This run uses the IHP SG13G2 PDK with a modified .lib file. The gates' delay, capacitance and power values were changed, so the results differ from those of the original IHP SG13G2. The other PDK files (.lef, .gds, wire RC) are unchanged.

`src/rtl/bist_lfsr_pkg.sv`:
```
// Shared types and defaults for the BIST LFSR engine (PRBS generator / MISR).
package bist_lfsr_pkg;

    typedef enum logic [1:0] {
        IDLE  = 2'd0,
        SHIFT = 2'd1,
        HOLD  = 2'd2
    } fsm_t;

    localparam logic MODE_GEN  = 1'b0;
    localparam logic MODE_MISR = 1'b1;

    localparam logic [15:0] DEFAULT_SEED = 16'hACE1;
    localparam logic [15:0] DEFAULT_TAPS = 16'h8058;

endpackage

```
`src/rtl/lfsr_step.sv`:
```
// One Fibonacci-style LFSR shift, optionally folding an input word in (MISR absorb).
module lfsr_step #(
    parameter int unsigned WIDTH     = 16,
    parameter int unsigned OUT_WIDTH = 8
) (
    input  logic [WIDTH-1:0]     state,
    input  logic [WIDTH-1:0]     taps,
    input  logic [OUT_WIDTH-1:0] data,
    input  logic                 data_en,
    output logic [WIDTH-1:0]     next_state
);

    logic             fb;
    logic [WIDTH-1:0] data_ext;

    assign fb         = ^(state & taps);
    assign data_ext   = data_en ? WIDTH'(data) : '0;
    assign next_state = {state[WIDTH-2:0], fb} ^ data_ext;

endmodule

```
`src/rtl/bist_lfsr_engine.sv`:
```
// LFSR engine for the UART BIST path: PRBS word generator with valid/ready output,
// or MISR signature compactor, with loadable seed/taps and zero-state recovery.
module bist_lfsr_engine
    import bist_lfsr_pkg::*;
#(
    parameter int unsigned    WIDTH     = 16,
    parameter int unsigned    OUT_WIDTH = 8,
    parameter logic [WIDTH-1:0] SEED    = WIDTH'(DEFAULT_SEED),
    parameter logic [WIDTH-1:0] TAPS    = WIDTH'(DEFAULT_TAPS),
    parameter int unsigned    STEPS     = 8,
    parameter int unsigned    CNT_WIDTH = 16
) (
    input  logic                 i_Clock,
    input  logic                 i_Reset,
    input  logic                 i_Mode,
    input  logic                 i_Load,
    input  logic [WIDTH-1:0]     i_Seed,
    input  logic [WIDTH-1:0]     i_Taps,
    input  logic                 i_Enable,
    output logic                 o_Valid,
    input  logic                 i_Ready,
    output logic [OUT_WIDTH-1:0] o_Data,
    input  logic                 i_Data_Valid,
    input  logic [OUT_WIDTH-1:0] i_Data,
    output logic [WIDTH-1:0]     o_State,
    output logic [CNT_WIDTH-1:0] o_Word_Count,
    output logic                 o_Lockup,
    output logic                 o_Busy
);

    localparam int unsigned       STEP_W    = (STEPS > 1) ? $clog2(STEPS) : 1;
    localparam logic [STEP_W-1:0] LAST_STEP = STEP_W'(STEPS - 1);

    fsm_t                 fsm_q, fsm_d;
    logic [WIDTH-1:0]     lfsr_q, lfsr_d;
    logic [WIDTH-1:0]     taps_q, taps_d;
    logic [CNT_WIDTH-1:0] cnt_q, cnt_d;
    logic [STEP_W-1:0]    step_q, step_d;
    logic                 valid_q, valid_d;
    logic [OUT_WIDTH-1:0] data_q, data_d;
    logic                 lockup_q, lockup_d;
    logic                 busy_q;

    logic                 absorb;
    logic                 zero_state;
    logic [WIDTH-1:0]     step_out;
    logic [WIDTH-1:0]     gen_next;

    // MISR absorb only happens from IDLE in signature mode; SHIFT never folds data in
    assign absorb     = (fsm_q == IDLE) && (i_Mode == MODE_MISR) && i_Data_Valid;
    assign zero_state = (lfsr_q == '0);

    lfsr_step #(
        .WIDTH     (WIDTH),
        .OUT_WIDTH (OUT_WIDTH)
    ) u_step (
        .state      (lfsr_q),
        .taps       (taps_q),
        .data       (i_Data),
        .data_en    (absorb),
        .next_state (step_out)
    );

    // Generate-mode step with lock-up recovery to the fixed SEED
    assign gen_next = zero_state ? SEED : step_out;

    always_comb begin
        fsm_d    = fsm_q;
        lfsr_d   = lfsr_q;
        taps_d   = taps_q;
        cnt_d    = cnt_q;
        step_d   = step_q;
        valid_d  = valid_q;
        data_d   = data_q;
        lockup_d = 1'b0;

        if (i_Load) begin
            lfsr_d  = i_Seed;
            taps_d  = i_Taps;
            cnt_d   = '0;
            step_d  = '0;
            valid_d = 1'b0;
            fsm_d   = IDLE;
        end else begin
            unique case (fsm_q)
                IDLE: begin
                    if (i_Mode == MODE_GEN) begin
                        if (i_Enable) begin
                            fsm_d  = SHIFT;
                            step_d = '0;
                        end
                    end else if (i_Data_Valid) begin
                        lfsr_d = step_out;
                        cnt_d  = cnt_q + CNT_WIDTH'(1);
                    end
                end

                SHIFT: begin
                    lfsr_d   = gen_next;
                    lockup_d = zero_state;
                    if (step_q == LAST_STEP) begin
                        fsm_d   = HOLD;
                        step_d  = '0;
                        valid_d = 1'b1;
                        data_d  = gen_next[OUT_WIDTH-1:0];
                    end else begin
                        step_d = step_q + STEP_W'(1);
                    end
                end

                HOLD: begin
                    if (i_Ready) begin
                        cnt_d   = cnt_q + CNT_WIDTH'(1);
                        valid_d = 1'b0;
                        step_d  = '0;
                        fsm_d   = i_Enable ? SHIFT : IDLE;
                    end
                end

                default: begin
                    fsm_d   = IDLE;
                    valid_d = 1'b0;
                end
            endcase
        end
    end

    always_ff @(posedge i_Clock) begin
        if (i_Reset) begin
            fsm_q    <= IDLE;
            lfsr_q   <= SEED;
            taps_q   <= TAPS;
            cnt_q    <= '0;
            step_q   <= '0;
            valid_q  <= 1'b0;
            data_q   <= '0;
            lockup_q <= 1'b0;
            busy_q   <= 1'b0;
        end else begin
            fsm_q    <= fsm_d;
            lfsr_q   <= lfsr_d;
            taps_q   <= taps_d;
            cnt_q    <= cnt_d;
            step_q   <= step_d;
            valid_q  <= valid_d;
            data_q   <= data_d;
            lockup_q <= lockup_d;
            busy_q   <= (fsm_d != IDLE);
        end
    end

    assign o_Valid      = valid_q;
    assign o_Data       = data_q;
    assign o_State      = lfsr_q;
    assign o_Word_Count = cnt_q;
    assign o_Lockup     = lockup_q;
    assign o_Busy       = busy_q;

endmodule

```
`config.mk`:
```
export PLATFORM = ihp-sg13g2
export DESIGN_NAME = bist_lfsr_engine
export DESIGN_NICKNAME = d
export VERILOG_FILES = /design/src/rtl/bist_lfsr_pkg.sv /design/src/rtl/lfsr_step.sv /design/src/rtl/bist_lfsr_engine.sv
export SDC_FILE = /design/constraint.sdc
export NUM_CORES = 1
export LEC_CHECK = 0
export ABC_AREA = 0
export BUFFER_PORTS_ARGS = -buffer_cell sg13g2_buf_2
export CAP_MARGIN = 20
export CORE_UTILIZATION = 42
export DETAILED_ROUTE_END_ITERATION = 10
export LIB_FILES = /design/modified/sg13g2_stdcell_typ_1p20V_25C.lib
export PLACE_DENSITY = 0.68
export SYNTH_ARGS = -nofsm -noshare
export SYNTH_HDL_FRONTEND = slang
export SYNTH_SLANG_ARGS = --single-unit
```
`constraint.sdc`:
```
create_clock -name i_Clock -period 4.2 [get_ports i_Clock]
set_clock_uncertainty 0.1 [all_clocks]
set_input_delay 0.84 -clock i_Clock [delete_from_list [all_inputs] [get_ports i_Clock]]
set_output_delay 0.84 -clock i_Clock [all_outputs]
set_load 0.01 [all_outputs]
```
`ihp-sg13g2_excerpts/config.mk`:
```
# Some lines of ihp-sg13g2/config.mk
# The design's config.mk overrides what is set with ?=.
export DONT_USE_CELLS += \
sg13g2_lgcp_1 \
sg13g2_sighold \
sg13g2_slgcp_1 \
sg13g2_dfrbp_2
export IO_PLACER_V ?= Metal2
export IO_PLACER_H ?= Metal3
export CORE_MARGIN ?= 17.5
export PLACE_DENSITY ?= 0.65
export MIN_ROUTING_LAYER    ?= Metal2
export MAX_ROUTING_LAYER    ?= Metal5
```
`ihp-sg13g2_excerpts/tech.lef`:
```
# Some lines of ihp-sg13g2/lef/sg13g2_tech.lef
LAYER Metal1
  TYPE ROUTING ;
  DIRECTION HORIZONTAL ;
  PITCH 0.42 ;
  WIDTH 0.16 ;
END Metal1
LAYER Metal2
  TYPE ROUTING ;
  DIRECTION VERTICAL ;
  PITCH 0.48 ;
  WIDTH 0.20 ;
END Metal2
LAYER Metal3
  TYPE ROUTING ;
  DIRECTION HORIZONTAL ;
  PITCH 0.42 ;
  WIDTH 0.20 ;
END Metal3
LAYER Metal4
  TYPE ROUTING ;
  DIRECTION VERTICAL ;
  PITCH 0.48 ;
  WIDTH 0.20 ;
END Metal4
LAYER Metal5
  TYPE ROUTING ;
  DIRECTION HORIZONTAL ;
  PITCH 0.42 ;
  WIDTH 0.20 ;
END Metal5
# Some lines of ihp-sg13g2/lef/sg13g2_stdcell.lef
SITE CoreSite
  CLASS CORE ;
  SIZE 0.48 BY 3.78 ;
END CoreSite
```
`ihp-sg13g2_excerpts/setRC.tcl`:
```
# Some lines of ihp-sg13g2/setRC.tcl
# Resistance in kohm and capacitance in pF, per um of wire. Final timing uses extracted values instead.
set_layer_rc -layer Metal2 -resistance 2.53519E-03 -capacitance 1.69121E-04
set_layer_rc -layer Metal3 -resistance 1.54329E-03 -capacitance 1.82832E-04
set_layer_rc -layer Metal4 -resistance 6.31424E-04 -capacitance 1.66454E-04
set_layer_rc -layer Metal5 -resistance 6.84051E-04 -capacitance 8.57431E-05
set_wire_rc -signal -resistance 2.07259E-03 -capacitance 1.73072E-04
set_wire_rc -clock -resistance 2.48603E-03 -capacitance 1.44812E-04
```
`ihp-sg13g2_excerpts/modified/cells.lib`:
```
/* modified .lib (not the original values) */
/* An excerpt, not the whole library; the values are the modified ones that the flow read. It holds,
   for a selection of cell families, the type with the most instances after synthesis of the first
   run. It also covers part of the worst setup path after synthesis of the first run. Delay tables
   are given for some arcs of that path, cut to the rows and columns near its slews and loads. Of an
   arc's conditions, only those that set its delay on the path are kept. Further tables are
   examples, with their first few index points only. Everything else is left out. */
/* /design/modified/sg13g2_stdcell_typ_1p20V_25C.lib (modified) */
library (sg13g2_stdcell_typ_1p20V_25C) {
  delay_model : table_lookup;
  capacitive_load_unit (1,pf);
  leakage_power_unit : "1pW";
  time_unit : "1ns";
  voltage_unit : "1V";
  input_threshold_pct_fall : 50;
  input_threshold_pct_rise : 50;
  nom_voltage : 1.2;
  output_threshold_pct_fall : 50;
  output_threshold_pct_rise : 50;
  slew_lower_threshold_pct_fall : 20;
  slew_lower_threshold_pct_rise : 20;
  slew_upper_threshold_pct_fall : 80;
  slew_upper_threshold_pct_rise : 80;
  power_lut_template (POWER_7x7ds1) {
    variable_1 : input_transition_time;
    variable_2 : total_output_net_capacitance;
  }
  lu_table_template (TIMING_DELAY_7x7ds1) {
    variable_1 : input_net_transition;
    variable_2 : total_output_net_capacitance;
  }
  power_lut_template (passive_POWER_7x1ds1) {
    variable_1 : input_transition_time;
  }
  cell (sg13g2_a21oi_1) {
    area : 9.072;
    cell_leakage_power : 157.978;
    pin (Y) {
      direction : "output";
      function : "!((A1*A2)+B1)";
    }
    pin (A1) {
      direction : "input";
      capacitance : 0.00328517;
    }
    pin (A2) {
      direction : "input";
      capacitance : 0.00332394;
    }
    pin (B1) {
      direction : "input";
      capacitance : 0.00313734;
    }
  }
  cell (sg13g2_a21oi_2) {
    area : 14.5152;
    pin (Y) {
      direction : "output";
      function : "!((A1*A2)+B1)";
      timing () {
        related_pin : "A2";
        timing_sense : negative_unate;
        timing_type : combinational;
        cell_rise (TIMING_DELAY_7x7ds1) {
          index_1 ("0.0186, 0.0966, 0.174, 0.3294");
          index_2 ("0.001, 0.0468, 0.078");
          values ( \
            "0.101481, 0.369589, 0.549345", \
            "0.156312, 0.435523, 0.615533", \
            "0.188125, 0.490915, 0.672765", \
            "0.228936, 0.588761, 0.78205" \
          );
        }
      }
    }
    pin (A1) {
      direction : "input";
      capacitance : 0.00633621;
    }
    pin (A2) {
      direction : "input";
      capacitance : 0.00662751;
    }
    pin (B1) {
      direction : "input";
      capacitance : 0.00614772;
    }
  }
  cell (sg13g2_and2_1) {
    area : 9.072;
    cell_leakage_power : 111.464;
    pin (X) {
      direction : "output";
      function : "(A*B)";
    }
    pin (A) {
      direction : "input";
      capacitance : 0.00269511;
    }
    pin (B) {
      direction : "input";
      capacitance : 0.00268829;
    }
  }
  cell (sg13g2_and4_1) {
    area : 14.5152;
    pin (X) {
      direction : "output";
      function : "(A*B*C*D)";
      timing () {
        related_pin : "D";
        timing_sense : positive_unate;
        timing_type : combinational;
        cell_rise (TIMING_DELAY_7x7ds1) {
          index_1 ("0.174, 0.3294");
          index_2 ("0.001, 0.0234, 0.039");
          values ( \
            "0.214488, 0.310561, 0.362305", \
            "0.250466, 0.34963, 0.402282" \
          );
        }
      }
    }
    pin (A) {
      direction : "input";
      capacitance : 0.00251196;
    }
    pin (B) {
      direction : "input";
      capacitance : 0.00264554;
    }
    pin (C) {
      direction : "input";
      capacitance : 0.00264066;
    }
    pin (D) {
      direction : "input";
      capacitance : 0.0026491;
    }
  }
  cell (sg13g2_buf_1) {
    area : 7.2576;
    cell_leakage_power : 75.0156;
    pin (X) {
      direction : "output";
      function : "A";
      timing () {
        related_pin : "A";
        timing_sense : positive_unate;
        timing_type : combinational;
        cell_rise (TIMING_DELAY_7x7ds1) {
          index_1 ("0.0186, 0.0966, 0.174");
          index_2 ("0.001, 0.0234, 0.039");
          values ( \
            "0.0646112, 0.14991, 0.206558", \
            "0.107867, 0.193996, 0.250738", \
            "0.134924, 0.222013, 0.278646" \
          );
        }
      }
    }
    pin (A) {
      direction : "input";
      capacitance : 0.00235393;
    }
  }
  cell (sg13g2_dfrbpq_1) {
    area : 48.9888;
    cell_leakage_power : 622.83;
    pin (Q) {
      direction : "output";
      function : "IQ";
      timing () {
        related_pin : "CLK";
        timing_sense : non_unate;
        timing_type : rising_edge;
        cell_rise (TIMING_DELAY_7x7ds1) {
          index_1 ("0.0186, 0.0966, 0.174");
          index_2 ("0.001, 0.0234");
          values ( \
            "0.284488, 0.403232", \
            "0.352867, 0.472658", \
            "0.399585, 0.519155" \
          );
        }
      }
    }
    pin (CLK) {
      direction : "input";
      capacitance : 0.00238192;
      internal_power () {
        rise_power (passive_POWER_7x1ds1) {
          index_1 ("0.0186, 0.0966");
          values ( \
            "0.013698, 0.013219" \
          );
        }
      }
    }
    pin (D) {
      direction : "input";
      capacitance : 0.00122087;
    }
    pin (RESET_B) {
      direction : "input";
      capacitance : 0.00437453;
    }
    ff (IQ,IQN) {
      clear : "RESET_B'";
      clocked_on : "CLK";
      next_state : "D";
    }
  }
  cell (sg13g2_inv_1) {
    area : 5.4432;
    cell_leakage_power : 57.9629;
    pin (Y) {
      direction : "output";
      function : "!(A)";
      timing () {
        related_pin : "A";
        timing_sense : negative_unate;
        timing_type : combinational;
        cell_rise (TIMING_DELAY_7x7ds1) {
          index_1 ("0.0186, 0.0966, 0.174");
          index_2 ("0.001, 0.0234, 0.039");
          values ( \
            "0.041335, 0.170643, 0.257555", \
            "0.0800651, 0.256032, 0.346407", \
            "0.0994132, 0.32367, 0.424586" \
          );
        }
      }
    }
    pin (A) {
      direction : "input";
      capacitance : 0.00344094;
    }
  }
  cell (sg13g2_mux2_1) {
    area : 18.144;
    cell_leakage_power : 283.29;
    pin (X) {
      direction : "output";
      function : "(!S*A0)+(S*A1)";
      timing () {
        related_pin : "A0";
        timing_sense : positive_unate;
        timing_type : combinational;
        cell_rise (TIMING_DELAY_7x7ds1) {
          index_1 ("0.0186, 0.0966, 0.174");
          index_2 ("0.001, 0.0234, 0.039");
          values ( \
            "0.122865, 0.232691, 0.301725", \
            "0.178094, 0.288438, 0.357622", \
            "0.215678, 0.327411, 0.396817" \
          );
        }
      }
    }
    pin (A0) {
      direction : "input";
      capacitance : 0.00305861;
    }
    pin (A1) {
      direction : "input";
      capacitance : 0.00317307;
    }
    pin (S) {
      direction : "input";
      capacitance : 0.00555534;
    }
  }
  cell (sg13g2_nand2_1) {
    area : 7.2576;
    cell_leakage_power : 70.6837;
    pin (Y) {
      direction : "output";
      function : "!(A*B)";
      internal_power () {
        related_pin : "B";
        rise_power (POWER_7x7ds1) {
          index_1 ("0.0186, 0.0966, 0.174");
          index_2 ("0.001, 0.0234");
          values ( \
            "0.00329922, 0.00354876", \
            "0.0030412, 0.00331852", \
            "0.00323797, 0.00321422" \
          );
        }
      }
    }
    pin (A) {
      direction : "input";
      capacitance : 0.0034054;
    }
    pin (B) {
      direction : "input";
      capacitance : 0.00351418;
    }
  }
  cell (sg13g2_nand3b_1) {
    area : 12.7008;
    pin (Y) {
      direction : "output";
      function : "!(!A_N*B*C)";
      timing () {
        related_pin : "C";
        timing_sense : negative_unate;
        timing_type : combinational;
        cell_fall (TIMING_DELAY_7x7ds1) {
          index_1 ("0.0186, 0.0966, 0.174");
          index_2 ("0.001, 0.0234, 0.039");
          values ( \
            "0.0656558, 0.213979, 0.315583", \
            "0.0928917, 0.247377, 0.349526", \
            "0.111104, 0.275801, 0.37928" \
          );
        }
      }
    }
    pin (A_N) {
      direction : "input";
      capacitance : 0.00262262;
    }
    pin (B) {
      direction : "input";
      capacitance : 0.00350825;
    }
    pin (C) {
      direction : "input";
      capacitance : 0.00352801;
    }
  }
  cell (sg13g2_nor2_1) {
    area : 7.2576;
    cell_leakage_power : 64.6803;
    pin (Y) {
      direction : "output";
      function : "!(A+B)";
    }
    pin (A) {
      direction : "input";
      capacitance : 0.00270621;
    }
    pin (B) {
      direction : "input";
      capacitance : 0.00259796;
    }
  }
  cell (sg13g2_nor2_2) {
    area : 10.8864;
    pin (Y) {
      direction : "output";
      function : "!(A+B)";
      timing () {
        related_pin : "A";
        timing_sense : negative_unate;
        timing_type : combinational;
        cell_rise (TIMING_DELAY_7x7ds1) {
          index_1 ("0.174, 0.3294, 0.6408");
          index_2 ("0.001, 0.0234");
          values ( \
            "0.0827953, 0.17841", \
            "0.0983918, 0.220316", \
            "0.114945, 0.281555" \
          );
        }
      }
    }
    pin (A) {
      direction : "input";
      capacitance : 0.00516495;
    }
    pin (B) {
      direction : "input";
      capacitance : 0.00498784;
    }
  }
  cell (sg13g2_o21ai_1) {
    area : 9.072;
    cell_leakage_power : 159.566;
    pin (Y) {
      direction : "output";
      function : "!((A1+A2)*B1)";
      timing () {
        related_pin : "A1";
        timing_sense : negative_unate;
        timing_type : combinational;
        cell_rise (TIMING_DELAY_7x7ds1) {
          index_1 ("0.0186, 0.0966");
          index_2 ("0.001, 0.0234");
          values ( \
            "0.0748625, 0.250462", \
            "0.10679, 0.286756" \
          );
        }
      }
    }
    pin (A1) {
      direction : "input";
      capacitance : 0.0032704;
    }
    pin (A2) {
      direction : "input";
      capacitance : 0.00324038;
    }
    pin (B1) {
      direction : "input";
      capacitance : 0.00311334;
    }
  }
  cell (sg13g2_or2_1) {
    area : 9.072;
    cell_leakage_power : 137.874;
    pin (X) {
      direction : "output";
      function : "(A+B)";
      timing () {
        related_pin : "A";
        timing_sense : positive_unate;
        timing_type : combinational;
        cell_rise (TIMING_DELAY_7x7ds1) {
          index_1 ("0.0186, 0.0966, 0.174");
          index_2 ("0.001, 0.0234");
          values ( \
            "0.0721494, 0.156596", \
            "0.119719, 0.204836", \
            "0.150396, 0.236626" \
          );
        }
      }
    }
    pin (A) {
      direction : "input";
      capacitance : 0.00234531;
    }
    pin (B) {
      direction : "input";
      capacitance : 0.00218226;
    }
  }
  cell (sg13g2_tiehi) {
    area : 7.2576;
    cell_leakage_power : 54.5821;
    pin (L_HI) {
      direction : "output";
      function : "1";
    }
  }
  cell (sg13g2_xnor2_1) {
    area : 14.5152;
    cell_leakage_power : 255.145;
    pin (Y) {
      direction : "output";
      function : "!(A^B)";
      internal_power () {
        related_pin : "B";
        rise_power (POWER_7x7ds1) {
          index_1 ("0.0186, 0.0966, 0.174");
          index_2 ("0.001, 0.0234");
          values ( \
            "0.0131252, 0.0130706", \
            "0.0125688, 0.0128289", \
            "0.012578, 0.0128519" \
          );
        }
      }
    }
    pin (A) {
      direction : "input";
      capacitance : 0.00460987;
    }
    pin (B) {
      direction : "input";
      capacitance : 0.00417241;
    }
  }
  cell (sg13g2_xor2_1) {
    area : 14.5152;
    pin (X) {
      direction : "output";
      function : "(A^B)";
      timing () {
        related_pin : "B";
        timing_sense : positive_unate;
        timing_type : combinational;
        when : "!A";
        cell_fall (TIMING_DELAY_7x7ds1) {
          index_1 ("0.0186, 0.0966, 0.174");
          index_2 ("0.001, 0.0234");
          values ( \
            "0.102825, 0.180183", \
            "0.142466, 0.221658", \
            "0.16946, 0.250645" \
          );
        }
      }
    }
    pin (A) {
      direction : "input";
      capacitance : 0.00471112;
    }
    pin (B) {
      direction : "input";
      capacitance : 0.0042112;
    }
  }
}
```
(results with the modified .lib)
# Use of the excerpt's cells after synthesis of the first run
# synth_cell_usage
lib_cell	count	total_area_um2
nand2_1	73	529.8
dfrbpq_1	64	3135.3
a21oi_1	36	326.6
nor2_1	34	246.8
o21ai_1	26	235.9
xnor2_1	23	333.8
buf_1	17	123.4
xor2_1	16	232.2
and2_1	9	81.6
mux2_1	8	145.2
inv_1	8	43.5
or2_1	5	45.4
and4_1	2	29.0
nand3b_1	2	25.4
a21oi_2	1	14.5
nor2_2	1	10.9
tiehi	1	7.3
other types (11)	35	382.6
total	361	5949.2

# Worst setup path after synthesis of the first run, arc by arc
# OpenSTA, ideal clock, no wires.
# synth_path_start
path_type	input-to-reg
input_arrival_ns	0.8400
# synth_path_arcs
lib_cell	arc	edge_in_out	input_slew_ns	output_load_pF	cell_delay_ns	t_out_ns
nand3b_1	C -> Y	rise -> fall	0.0000	0.0123	0.1335	0.9735
a21oi_2	A2 -> Y	fall -> rise	0.1384	0.0151	0.2632	1.2366
and4_1	D -> X	rise -> rise	0.1933	0.0143	0.2761	1.5127
nand4_1	D -> Y	rise -> fall	0.0956	0.0094	0.1918	1.7046
nor2_2	A -> Y	fall -> rise	0.1755	0.0115	0.1279	1.8324
nand3_1	C -> Y	rise -> fall	0.0900	0.0041	0.1094	1.9419
xor2_1	B -> X	fall -> fall	0.0923	0.0025	0.1457	2.0876
nor2_1	B -> Y	fall -> rise	0.0628	0.0012	0.0552	2.1428
# synth_path_end
t_arrival_ns	2.1428
required_ns	3.8744
path_slack_ns	1.7316

(results with the modified .lib)
==> results of run 1 <==
report_power, final:
part           switching [mW]  internal, mW
clock                   0.160         0.407
combinational          0.0658        0.0818
sequential             0.0180          1.04
sequential cells by signal, summed over array words and instances, names as in the netlist:
| register | flops |
|---|---|
| fsm_q | 2 |
| o_Busy | 1 |
| o_Data | 8 |
| o_Lockup | 1 |
| o_State | 16 |
| o_Valid | 1 |
| o_Word_Count | 16 |
| step_q | 3 |
| taps_q | 16 |
worst min-delay path: stages, from the launching register on:
cell and delay, ns:
dfrbpq_1 0.35, nor2_1 0.09, nor3_1 0.05
cells by family (layout without fill, tap and decap cells):
group           count (synthesis)  count (layout)  synth area share [%]
compound gates                 73              73                  11.8
flops                          64              64                  52.7
other cells                     1              64                 0.122
buf+inv                        27             137                  3.35
simple gates                  149             149                  20.1
xor+xnor                       39              39                  9.52
mux                             8               8                  2.44
per-stage QoR:
| step | instance area [sq um] | instances | hold slack (ns) | utilization, % |
|---|---|---|---|---|
| floorplan | 6410 | 424 | 0.427 | - |
| global placement | 7220 | 517 | 0.411 | 52.0 |
| detailed placement | 7220 | 517 | 0.422 | 52.0 |
| CTS | 7620 | 534 | 0.445 | 54.8 |
| global route | 7620 | 534 | 0.481 | 54.8 |
| finish | 7620 | 534 | 0.443 | 54.8 |
routing by layer:
| layer | wire length, um | part of all wire, % |
|---|---|---|
| Metal4 | 383 | 3.1 |
| Metal2 | 6670 | 54 |
| Metal5 | 5 | 0.040 |
| Metal3 | 5390 | 43 |
cells in the final DEF, fill, tap and decap left out:
| cell type | netlist | final |
|---|---|---|
| or2_1 | 5 | 5 |
| a21oi_2 | 1 | 1 |
| nand3b_1 | 2 | 2 |
| nor2b_1 | 3 | 3 |
| nand2_1 | 73 | 73 |
| tiehi | 1 | 64 |
| nand4_1 | 4 | 4 |
| buf_4 | 0 | 1 |
| nand3_1 | 2 | 2 |
| and2_1 | 9 | 9 |
| nor2_1 | 34 | 34 |
| xor2_1 | 16 | 16 |
| o21ai_1 | 26 | 26 |
| nor2b_2 | 1 | 1 |
| a221oi_1 | 4 | 4 |
| nor2_2 | 1 | 1 |
| nand2b_1 | 3 | 3 |
| and4_1 | 2 | 2 |
| mux2_1 | 8 | 8 |
| buf_2 | 1 | 89 |
| a22oi_1 | 6 | 6 |
| buf_8 | 1 | 16 |
| a21oi_1 | 36 | 36 |
| nor4_1 | 4 | 4 |
| inv_1 | 8 | 8 |
| nor3_1 | 6 | 6 |
| dfrbpq_1 | 64 | 64 |
| buf_1 | 17 | 23 |
| xnor2_1 | 23 | 23 |
area by class of cell:
| cell class | count | area [sq um] |
|---|---|---|
| multi-input combinational | 269 | 2610 |
| tie | 64 | 464 |
| inverter | 8 | 43.5 |
| clock buffer | 17 | 392 |
| sequential | 64 | 3140 |
| timing repair buffer | 112 | 974 |
| fill | 819 | 6280 |
path summary, 6_finish.rpt:
kind | to
max reg2reg | o_Data[6]
min reg2reg | o_Word_Count[0]
max | o_Data[6]
min | o_Word_Count[0]
==> flow_results.xml, run 1 <==
<?xml version="1.0" encoding="UTF-8"?>
<metrics>
  <group name="yosys">
    <metric name="synth_top_area_share" unit="%">52.7</metric>
    <metric name="syn_std_cell_area" unit="sq um">5950</metric>
    <metric name="yosysUniqueCellTypes" unit="">28</metric>
    <metric name="yosys_register_bits" unit="">64</metric>
    <metric name="yosysSeqAreaShare" unit="%">52.7</metric>
    <metric name="synthesis.instances" unit="">361</metric>
    <metric name="synth.top_cells.by_area" unit="">dfrbpq_1 53%, nand2_1 8.9%, xnor2_1 5.6%, a21oi_1 5.5%, nor2_1 4.1%</metric>
    <metric name="syn-mean-instance-area" unit="sq um">16.5</metric>
    <metric name="synth_most_common_cell" unit="">nand2_1</metric>
    <metric name="post_synth_most_frequent_cells" unit="">73 x nand2_1, 64 x dfrbpq_1, 36 x a21oi_1</metric>
    <metric name="synth_top_area_cell" unit="">dfrbpq_1</metric>
    <metric name="ys_warn_count" unit="">1</metric>
    <metric name="synth-main-ff-cell" unit="">dfrbpq_1</metric>
  </group>
  <group name="setup_path">
    <metric name="worstSetupEndpointType" unit="">flip-flop</metric>
    <metric name="timing.critical_path.max_delay_family" unit="">simple AND/OR/NAND/NOR gates</metric>
    <metric name="timing.critical_path.required" unit="ns">4.24</metric>
    <metric name="worstRegToRegCells" unit="">6</metric>
    <metric name="timing.rr.start" unit="">fsm_q[0]</metric>
    <metric name="critical_path.max_stage_delay" unit="ns">0.43</metric>
    <metric name="max_stage_delay_cell_worst_path" unit="">dfrbpq_1</metric>
    <metric name="critical_path.cell_chain" unit="">nor2b_1 -&gt; nand4_1 -&gt; nand2b_1 -&gt; buf_1 -&gt; nor2b_2 -&gt; a221oi_1</metric>
    <metric name="timing.setup.critical_path_class" unit="">flip-flop to flip-flop</metric>
    <metric name="cp_data_arrival_time" unit="ns">2.37</metric>
    <metric name="crit_fanout" unit="">8</metric>
    <metric name="worstSetupStartpointType" unit="">flip-flop</metric>
    <metric name="startpoint" unit="">fsm_q[0]</metric>
    <metric name="path_depth" unit="">6</metric>
    <metric name="crit_buf_inv" unit="">1</metric>
    <metric name="regToRegSetupSlack" unit="ns">1.87</metric>
  </group>
  <group name="timing">
    <metric name="drv_fanout" unit="">1</metric>
    <metric name="maxSlewViolCount" unit="">0</metric>
    <metric name="final.period_utilization" unit="%">55.4</metric>
    <metric name="setup_viol" unit="">0</metric>
    <metric name="final.min_clock_period" unit="ns">2.33</metric>
    <metric name="timing.max_slew.rel_slack" unit="%">81.4</metric>
    <metric name="setup_slack" unit="ns">1.87</metric>
    <metric name="hold_viol_final" unit="">0</metric>
    <metric name="fin_tns_setup" unit="ns">0</metric>
    <metric name="rsz0062_at_grt" unit="">false</metric>
    <metric name="worst-slew-pin-transition" unit="ns">0.468</metric>
    <metric name="max_clock_freq" unit="MHz">430</metric>
  </group>
  <group name="detailed_routing">
    <metric name="post-route-drc-count" unit="">0</metric>
    <metric name="drt_first_iter_violations" unit="">162</metric>
    <metric name="firstDrtPassIters" unit="">6</metric>
    <metric name="detail_route.wl_per_cell" unit="um">23.3</metric>
    <metric name="route.vias.total" unit="">2797</metric>
    <metric name="viasPerCell" unit="">5.24</metric>
    <metric name="route.antenna.remaining_nets" unit="">0</metric>
    <metric name="detail_route.wirelength" unit="mm">12.4</metric>
  </group>
  <group name="clocking">
    <metric name="tritoncts" unit="">done</metric>
    <metric name="cts_root_buffer" unit="">buf_4</metric>
    <metric name="clk_latency" unit="ns">0.45</metric>
    <metric name="cts_hold_repair.buffers" unit="">0</metric>
    <metric name="cts_resized" unit="">0</metric>
    <metric name="clock_sinks" unit="">64</metric>
    <metric name="cts-buffers-inserted" unit="">17</metric>
    <metric name="h_tree_level_count" unit="">4</metric>
    <metric name="postCtsSetupBuffers" unit="">0</metric>
    <metric name="cts.path.max_buffers" unit="">2</metric>
    <metric name="cts.reportedPaths.clkPinSlew" unit="ns">0.04</metric>
  </group>
  <group name="pwr">
    <metric name="leakagePower" unit="nW">403</metric>
    <metric name="ir_drop" unit="uV">7170</metric>
    <metric name="finalPower" unit="mW">1.77</metric>
    <metric name="cellPowerDensity" unit="nW/um^2">233</metric>
  </group>
  <group name="worst_hold_path">
    <metric name="worst_hold_startpoint" unit="">o_Word_Count[0]</metric>
    <metric name="worst_hold_path_class" unit="">flip-flop to flip-flop</metric>
    <metric name="hold-path-cell-count" unit="">2</metric>
  </group>
  <group name="grt">
    <metric name="gr-total-overflow" unit="">0</metric>
    <metric name="gr-usage-all-layers" unit="%">7.48</metric>
    <metric name="grt_util_metal2" unit="%">19.0</metric>
    <metric name="largest_net_degree_at_the_start_of_global_routing" unit="">17</metric>
    <metric name="gr-usage-metal3" unit="%">11.6</metric>
    <metric name="grt_antenna_before_repair" unit="">0</metric>
    <metric name="grt_pass1_wl" unit="mm">19.5</metric>
    <metric name="grt_peak_use_layer" unit="">Metal2</metric>
    <metric name="vias_in_the_first_global_route" unit="">2933</metric>
    <metric name="grt_util_metal4" unit="%">0.251</metric>
  </group>
  <group name="cells_and_area">
    <metric name="drive_above_1_share" unit="%">20.4</metric>
    <metric name="n_antenna_cell" unit="">0</metric>
    <metric name="flow.area_growth_from_synthesis" unit="%">28.0</metric>
    <metric name="finalNetCount" unit="">583</metric>
  </group>
  <group name="floorplanning">
    <metric name="initial_standard_cell_utilization_of_the_core" unit="%">42.8</metric>
    <metric name="die_area" unit="sq um">23700</metric>
    <metric name="core.rowCount" unit="">31</metric>
    <metric name="fp.dieH" unit="um">154</metric>
    <metric name="design.core.area" unit="sq um">13900</metric>
    <metric name="die-width" unit="um">154</metric>
    <metric name="floorplan.tapcells" unit="">0</metric>
    <metric name="ios" unit="">90</metric>
  </group>
  <group name="flow_run">
    <metric name="cap_viol_max_count" unit="">0</metric>
  </group>
  <group name="place">
    <metric name="post-dp-hpwl" unit="mm">9.99</metric>
    <metric name="numPortBuffers" unit="">89</metric>
    <metric name="dp_slack" unit="ns">1.42</metric>
    <metric name="gp_routability_congestion" unit="">0.503</metric>
  </group>
  <group name="run_status">
    <metric name="failing_checks" unit="">max-fanout violations</metric>
    <metric name="status" unit="">finished, violations left</metric>
  </group>
</metrics>
Note: power is estimated with default switching activity, not from simulation.
==> inputs of run 2 (changes only) <==
--- a/config.mk
+++ b/config.mk
@@ -11,7 +11,7 @@
 export CORE_UTILIZATION = 42
 export DETAILED_ROUTE_END_ITERATION = 10
 export LIB_FILES = /design/modified/sg13g2_stdcell_typ_1p20V_25C.lib
-export PLACE_DENSITY = 0.68
+export PLACE_DENSITY = 0.71
 export SYNTH_ARGS = -nofsm -noshare
 export SYNTH_HDL_FRONTEND = slang
 export SYNTH_SLANG_ARGS = --single-unit
==> constraint.sdc (replaced) <==
create_clock -name i_Clock -period 2 [get_ports i_Clock]
set_clock_uncertainty 0.1 [all_clocks]
set_input_delay 0.4 -clock i_Clock [delete_from_list [all_inputs] [get_ports i_Clock]]
set_output_delay 0.4 -clock i_Clock [all_outputs]
set_load 0.01 [all_outputs]
(results with the modified .lib)
==> flow_results.xml, run 2 (synthesized netlist as in run 1, its figures left out) <==
<?xml version="1.0" encoding="UTF-8"?>
<metrics>
  <group name="place">
    <metric name="place_inst" unit="">556</metric>
    <metric name="post-dp-hpwl" unit="mm">10.6</metric>
    <metric name="dp_slack" unit="ns">-0.0818</metric>
    <metric name="gp_routability_congestion" unit="">0.501</metric>
    <metric name="numPortBuffers" unit="">89</metric>
    <metric name="dpl_cell_area" unit="sq um">7560</metric>
  </group>
  <group name="timing">
    <metric name="max_clock_freq" unit="MHz">488</metric>
    <metric name="maxSlewViolCount" unit="">0</metric>
    <metric name="final.period_utilization" unit="%">102</metric>
    <metric name="worst-slew-pin-transition" unit="ns">0.287</metric>
    <metric name="setup_slack" unit="ns">-0.0471</metric>
    <metric name="hold_viol_final" unit="">0</metric>
    <metric name="final.min_clock_period" unit="ns">2.05</metric>
    <metric name="setup_viol" unit="">1</metric>
    <metric name="rsz0062_at_grt" unit="">true</metric>
    <metric name="drv_fanout" unit="">1</metric>
    <metric name="timing.max_slew.rel_slack" unit="%">88.6</metric>
  </group>
  <group name="pwr">
    <metric name="ir_drop" unit="uV">11100</metric>
    <metric name="leakagePower" unit="nW">373</metric>
    <metric name="cellPowerDensity" unit="nW/um^2">465</metric>
    <metric name="finalPower" unit="mW">3.78</metric>
  </group>
  <group name="worst_hold_path">
    <metric name="worst_hold_path_class" unit="">primary input to flip-flop</metric>
    <metric name="hold-path-cell-count" unit="">3</metric>
    <metric name="worst_hold_startpoint" unit="">i_Seed[11]</metric>
    <metric name="hold_end" unit="">o_State[11]</metric>
  </group>
  <group name="grt">
    <metric name="vias_in_the_first_global_route" unit="">3019</metric>
    <metric name="gr-total-overflow" unit="">0</metric>
    <metric name="gr-usage-all-layers" unit="%">7.54</metric>
    <metric name="grt_antenna_before_repair" unit="">0</metric>
    <metric name="grt_pass1_wl" unit="mm">20.0</metric>
    <metric name="largest_net_degree_at_the_start_of_global_routing" unit="">17</metric>
  </group>
  <group name="run_status">
    <metric name="status" unit="">finished, violations left</metric>
    <metric name="failing_checks" unit="">max-fanout violations, negative setup slack</metric>
  </group>
  <group name="detailed_routing">
    <metric name="drt_first_iter_violations" unit="">196</metric>
    <metric name="detail_route.wl_per_cell" unit="um">23.0</metric>
    <metric name="detail_route.wirelength" unit="mm">13.5</metric>
    <metric name="firstDrtPassIters" unit="">4</metric>
    <metric name="viasPerCell" unit="">5.16</metric>
    <metric name="post-route-drc-count" unit="">0</metric>
    <metric name="route.vias.total" unit="">3024</metric>
    <metric name="route.antenna.remaining_nets" unit="">0</metric>
  </group>
  <group name="floorplanning">
    <metric name="design.core.area" unit="sq um">13900</metric>
    <metric name="die-width" unit="um">154</metric>
    <metric name="initial_standard_cell_utilization_of_the_core" unit="%">42.8</metric>
    <metric name="floorplan.tapcells" unit="">0</metric>
    <metric name="fp.dieH" unit="um">154</metric>
    <metric name="core.rowCount" unit="">31</metric>
    <metric name="die_area" unit="sq um">23700</metric>
    <metric name="ios" unit="">90</metric>
  </group>
  <group name="cells_and_area">
    <metric name="n_antenna_cell" unit="">0</metric>
    <metric name="drive_above_1_share" unit="%">24.4</metric>
    <metric name="flow.area_growth_from_synthesis" unit="%">36.9</metric>
    <metric name="layout.cells.non_filler" unit="">586</metric>
    <metric name="finalNetCount" unit="">635</metric>
    <metric name="layout.cells.most_common_list" unit="">99 x buf_2, 64 x nand2_1, 64 x tiehi</metric>
    <metric name="finalInstanceArea" unit="sq um">8140</metric>
    <metric name="mostFrequentLayoutCell" unit="">buf_2</metric>
  </group>
  <group name="setup_path">
    <metric name="timing.rr.start" unit="">fsm_q[1]</metric>
    <metric name="crit_buf_inv" unit="">0</metric>
    <metric name="critical_path.cell_chain" unit="">nand3b_1 -&gt; a21oi_2 -&gt; and4_1 -&gt; nand4_1 -&gt; nor2_2 -&gt; nand3_1 -&gt; xor2_1 -&gt; nor2_1</metric>
    <metric name="critical_path.max_stage_delay" unit="ns">0.35</metric>
    <metric name="worstRegToRegCells" unit="">8</metric>
    <metric name="timing.setup.critical_path_class" unit="">flip-flop to flip-flop</metric>
    <metric name="timing.critical_path.max_delay_family" unit="">simple AND/OR/NAND/NOR gates</metric>
    <metric name="cp_data_arrival_time" unit="ns">2.18</metric>
    <metric name="timing.critical_path.required" unit="ns">2.13</metric>
    <metric name="max_stage_delay_cell_worst_path" unit="">dfrbpq_2</metric>
    <metric name="worstSetupStartpointType" unit="">flip-flop</metric>
    <metric name="regToRegSetupSlack" unit="ns">-0.05</metric>
    <metric name="worstSetupEndpointType" unit="">flip-flop</metric>
    <metric name="crit_fanout" unit="">3</metric>
    <metric name="crit-reg2reg-capture" unit="">o_Word_Count[15]</metric>
  </group>
  <group name="clocking">
    <metric name="cts_hold_repair.buffers" unit="">0</metric>
    <metric name="h_tree_level_count" unit="">4</metric>
    <metric name="clk_latency" unit="ns">0.45</metric>
    <metric name="cts.path.max_buffers" unit="">2</metric>
    <metric name="tritoncts" unit="">done</metric>
    <metric name="cts-buffers-inserted" unit="">17</metric>
    <metric name="clock_sinks" unit="">64</metric>
    <metric name="cts_root_buffer" unit="">buf_4</metric>
    <metric name="cts.reportedPaths.clkPinSlew" unit="ns">0.05</metric>
  </group>
  <group name="flow_run">
    <metric name="cap_viol_max_count" unit="">0</metric>
  </group>
</metrics>
## run 2: cell count changes in the layout (fill, tap and decap cells not counted), sizes merged
cell | previous run | this run
buf | 129 | 181
## run 2: metal layers
metal	part of all wire (%)	up-vias	track usage [%]	routed length (um)
Metal5	0	-	0	0
Metal4	1.4	0	0	189
Metal3	41	46	11.3	5460
Metal2	58	1338	19.9	7800
Metal1	-	1640	-	-
## run 2: layout make-up
cell class                 count  area, sq um
tie                           64          464
timing repair buffer         164         1410
inverter                       8         43.5
sequential                    64         3140
fill                         795         5750
multi-input combinational    269         2690
clock buffer                  17          392
## run 2: report_power, final
part / total [mW] / internal, mW / switching (mW)
registers: 2.22 / 2.19 / 0.0277
logic: 0.383 / 0.214 / 0.169
clock network: 1.18 / 0.854 / 0.329
## run 2: timing repair
action	4_1_cts	5_1_grt
setup buffers	2	14
pin swaps	3	22
setup endpoints to repair	2	24
cloned	0	0
resized for setup	2	24
## run 2: worst max path at each step
stage,from,to,slack [ns],depth (start not counted)
CTS,fsm_q[1],o_Data[0],-0.02,8
global placement,i_Data_Valid,o_Word_Count[15],-0.006,9
global route,fsm_q[1],o_Word_Count[15],-0.16,8
finish,fsm_q[1],o_Word_Count[15],-0.05,8
detailed placement,i_Data_Valid,o_Word_Count[15],-0.08,9
floorplan,fsm_q[1],o_Word_Count[15],-0.05,9
## run 2: metrics by stage
step / setup TNS, ns / hold slack [ns] / utilization [%]
after floorplan: -0.0485 / 0.427 / -
after global placement: -0.00720 / 0.410 / 54.4
after detailed placement: -0.241 / 0.434 / 54.4
after CTS: -0.0226 / 0.122 / 57.3
after global routing: -0.972 / 0.111 / 58.6
final: -0.0471 / 0.137 / 58.6
## run 2: worst register-to-register path, stage delays in order, from the launching register on
cell	delay, ns
dfrbpq_2	0.35
nand3b_1	0.21
a21oi_2	0.20
and4_1	0.26
nand4_1	0.19
nor2_2	0.14
nand3_1	0.14
xor2_1	0.17
nor2_1	0.07
==> inputs of run 3 (changes only) <==
--- a/config.mk
+++ b/config.mk
@@ -11,6 +11,7 @@
 export CORE_UTILIZATION = 42
 export DETAILED_ROUTE_END_ITERATION = 10
 export LIB_FILES = /design/modified/sg13g2_stdcell_typ_1p20V_25C.lib
+export MAX_ROUTING_LAYER = Metal4
 export PLACE_DENSITY = 0.71
 export SYNTH_ARGS = -nofsm -noshare
 export SYNTH_HDL_FRONTEND = slang
(results with the modified .lib)
==> flow_results.xml, run 3 (synthesized netlist as in run 1, its figures left out) <==
<?xml version="1.0" encoding="UTF-8"?>
<metrics>
  <group name="run_status">
    <metric name="status" unit="">finished, violations left</metric>
    <metric name="failing_checks" unit="">max-fanout violations, negative setup slack</metric>
  </group>
  <group name="cells_and_area">
    <metric name="final_util" unit="%">58.6</metric>
    <metric name="mostFrequentLayoutCell" unit="">buf_2</metric>
    <metric name="finalNetCount" unit="">635</metric>
    <metric name="n_antenna_cell" unit="">0</metric>
    <metric name="drive_above_1_share" unit="%">24.4</metric>
    <metric name="layout.cells.most_common_list" unit="">99 x buf_2, 64 x nand2_1, 64 x tiehi</metric>
    <metric name="flow.area_growth_from_synthesis" unit="%">36.9</metric>
  </group>
  <group name="timing">
    <metric name="rsz0062_at_grt" unit="">true</metric>
    <metric name="worst_hold_slack" unit="ns">0.133</metric>
    <metric name="worst-slew-pin-transition" unit="ns">0.284</metric>
    <metric name="drv_fanout" unit="">1</metric>
    <metric name="setup_slack" unit="ns">-0.0566</metric>
    <metric name="setup_viol" unit="">1</metric>
    <metric name="timing.max_slew.rel_slack" unit="%">88.7</metric>
    <metric name="final.period_utilization" unit="%">103</metric>
    <metric name="final.min_clock_period" unit="ns">2.06</metric>
    <metric name="hold_viol_final" unit="">0</metric>
    <metric name="fin_tns_setup" unit="ns">-0.0566</metric>
    <metric name="max_clock_freq" unit="MHz">486</metric>
    <metric name="maxSlewViolCount" unit="">0</metric>
  </group>
  <group name="setup_path">
    <metric name="crit-reg2reg-capture" unit="">o_Word_Count[15]</metric>
    <metric name="worstSetupStartpointType" unit="">flip-flop</metric>
    <metric name="crit_fanout" unit="">3</metric>
    <metric name="regToRegSetupSlack" unit="ns">-0.06</metric>
    <metric name="timing.rr.start" unit="">fsm_q[1]</metric>
    <metric name="timing.setup.critical_path_class" unit="">flip-flop to flip-flop</metric>
    <metric name="worstRegToRegCells" unit="">8</metric>
    <metric name="worstSetupEndpointType" unit="">flip-flop</metric>
    <metric name="startpoint" unit="">fsm_q[1]</metric>
    <metric name="cp_data_arrival_time" unit="ns">2.19</metric>
    <metric name="capture_point_of_the_critical_path" unit="">o_Word_Count[15]</metric>
    <metric name="timing.critical_path.required" unit="ns">2.13</metric>
  </group>
  <group name="detailed_routing">
    <metric name="post-route-drc-count" unit="">0</metric>
    <metric name="viasPerCell" unit="">5.17</metric>
    <metric name="firstDrtPassIters" unit="">4</metric>
    <metric name="drt_first_iter_violations" unit="">168</metric>
    <metric name="route.vias.total" unit="">3027</metric>
    <metric name="route.antenna.remaining_nets" unit="">0</metric>
    <metric name="detail_route.wirelength" unit="mm">13.5</metric>
    <metric name="detail_route.wl_per_cell" unit="um">23.0</metric>
  </group>
  <group name="pwr">
    <metric name="leakagePower" unit="nW">373</metric>
    <metric name="cellPowerDensity" unit="nW/um^2">465</metric>
    <metric name="finalPower" unit="mW">3.78</metric>
    <metric name="ir_drop" unit="uV">11100</metric>
  </group>
  <group name="place">
    <metric name="post-dp-hpwl" unit="mm">10.6</metric>
    <metric name="numPortBuffers" unit="">89</metric>
    <metric name="gp_routability_congestion" unit="">0.620</metric>
    <metric name="dp_slack" unit="ns">-0.0818</metric>
  </group>
  <group name="floorplanning">
    <metric name="fp.dieH" unit="um">154</metric>
    <metric name="core.rowCount" unit="">31</metric>
    <metric name="initial_standard_cell_utilization_of_the_core" unit="%">42.8</metric>
    <metric name="die-width" unit="um">154</metric>
    <metric name="die_area" unit="sq um">23700</metric>
    <metric name="floorplan.tapcells" unit="">0</metric>
    <metric name="design.core.area" unit="sq um">13900</metric>
    <metric name="ios" unit="">90</metric>
  </group>
  <group name="clocking">
    <metric name="cts.path.max_buffers" unit="">2</metric>
    <metric name="cts-buffers-inserted" unit="">17</metric>
    <metric name="cts_root_buffer" unit="">buf_4</metric>
    <metric name="h_tree_level_count" unit="">4</metric>
    <metric name="clock_sinks" unit="">64</metric>
    <metric name="cts_hold_repair.buffers" unit="">0</metric>
    <metric name="tritoncts" unit="">done</metric>
    <metric name="clk_latency" unit="ns">0.45</metric>
    <metric name="cts.reportedPaths.clkPinSlew" unit="ns">0.05</metric>
  </group>
  <group name="grt">
    <metric name="grt_antenna_before_repair" unit="">0</metric>
    <metric name="largest_net_degree_at_the_start_of_global_routing" unit="">17</metric>
    <metric name="vias_in_the_first_global_route" unit="">3064</metric>
    <metric name="gr-total-overflow" unit="">0</metric>
    <metric name="grt_pass1_wl" unit="mm">20.0</metric>
    <metric name="gr-usage-all-layers" unit="%">10.5</metric>
  </group>
  <group name="flow_run">
    <metric name="cap_viol_max_count" unit="">0</metric>
  </group>
  <group name="worst_hold_path">
    <metric name="worst_hold_path_class" unit="">primary input to flip-flop</metric>
  </group>
</metrics>
## run 3: cell counts in the layout (fill, tap and decap cells not counted)
Identical to the previous run, type by type.
## run 3: timing repair
item                       in CTS  in global routing
setup endpoints to repair       2                 24
gates resized for setup         2                 24
setup buffers                   2                 14
pin swaps                       3                 22
## run 3: area by class of cell
| class | count | area, sq um |
|---|---|---|
| fillers | 795 | 5750 |
| tie cells | 64 | 464 |
| clock buffers | 17 | 392 |
| repair buffers | 164 | 1410 |
| inverters | 8 | 43.5 |
| flip-flops and latches | 64 | 3140 |
| multi-input cells | 269 | 2690 |
## run 3: routing by layer
layer | global-route usage, % | vias to the layer above | wire, um
Metal1 | - | 1638 | -
Metal2 | 19.9 | 1334 | 7680
Metal3 | 11.3 | 55 | 5470
Metal4 | 0 | 0 | 315
Metal5 | - | - | 0
## run 3: how the worst min path moves through the flow
stage,slack (ns),cells after the start,endpoint,start
after floorplan,0.43,2,taps_q[1],taps_q[1]
after global placement,0.41,2,o_Word_Count[0],o_Word_Count[0]
after detailed placement,0.43,2,o_Word_Count[0],o_Word_Count[0]
after CTS,0.12,3,o_State[11],i_Seed[11]
after global routing,0.11,3,o_State[11],i_Seed[11]
final,0.13,3,o_State[11],i_Seed[11]
## run 3: where the power goes
part	switching, mW	total [mW]	internal (mW)
logic	0.170	0.384	0.214
registers	0.0277	2.22	2.19
clock network	0.329	1.18	0.854
## run 3: stage by stage
| step | area [sq um] | std cells |
|---|---|---|
| after floorplan | 6410 | 424 |
| final | 8140 | 586 |
| after detailed placement | 7560 | 556 |
| after global routing | 8140 | 586 |
| after global placement | 7560 | 556 |
| after CTS | 7970 | 575 |
## run 3: critical path, cell delays in order (launching register included)
cell and delay [ns]:
dfrbpq_2 0.35, nand3b_1 0.21, a21oi_2 0.20, and4_1 0.26, nand4_1 0.19, nor2_2 0.14, nand3_1 0.15, xor2_1 0.17
nor2_1 0.07
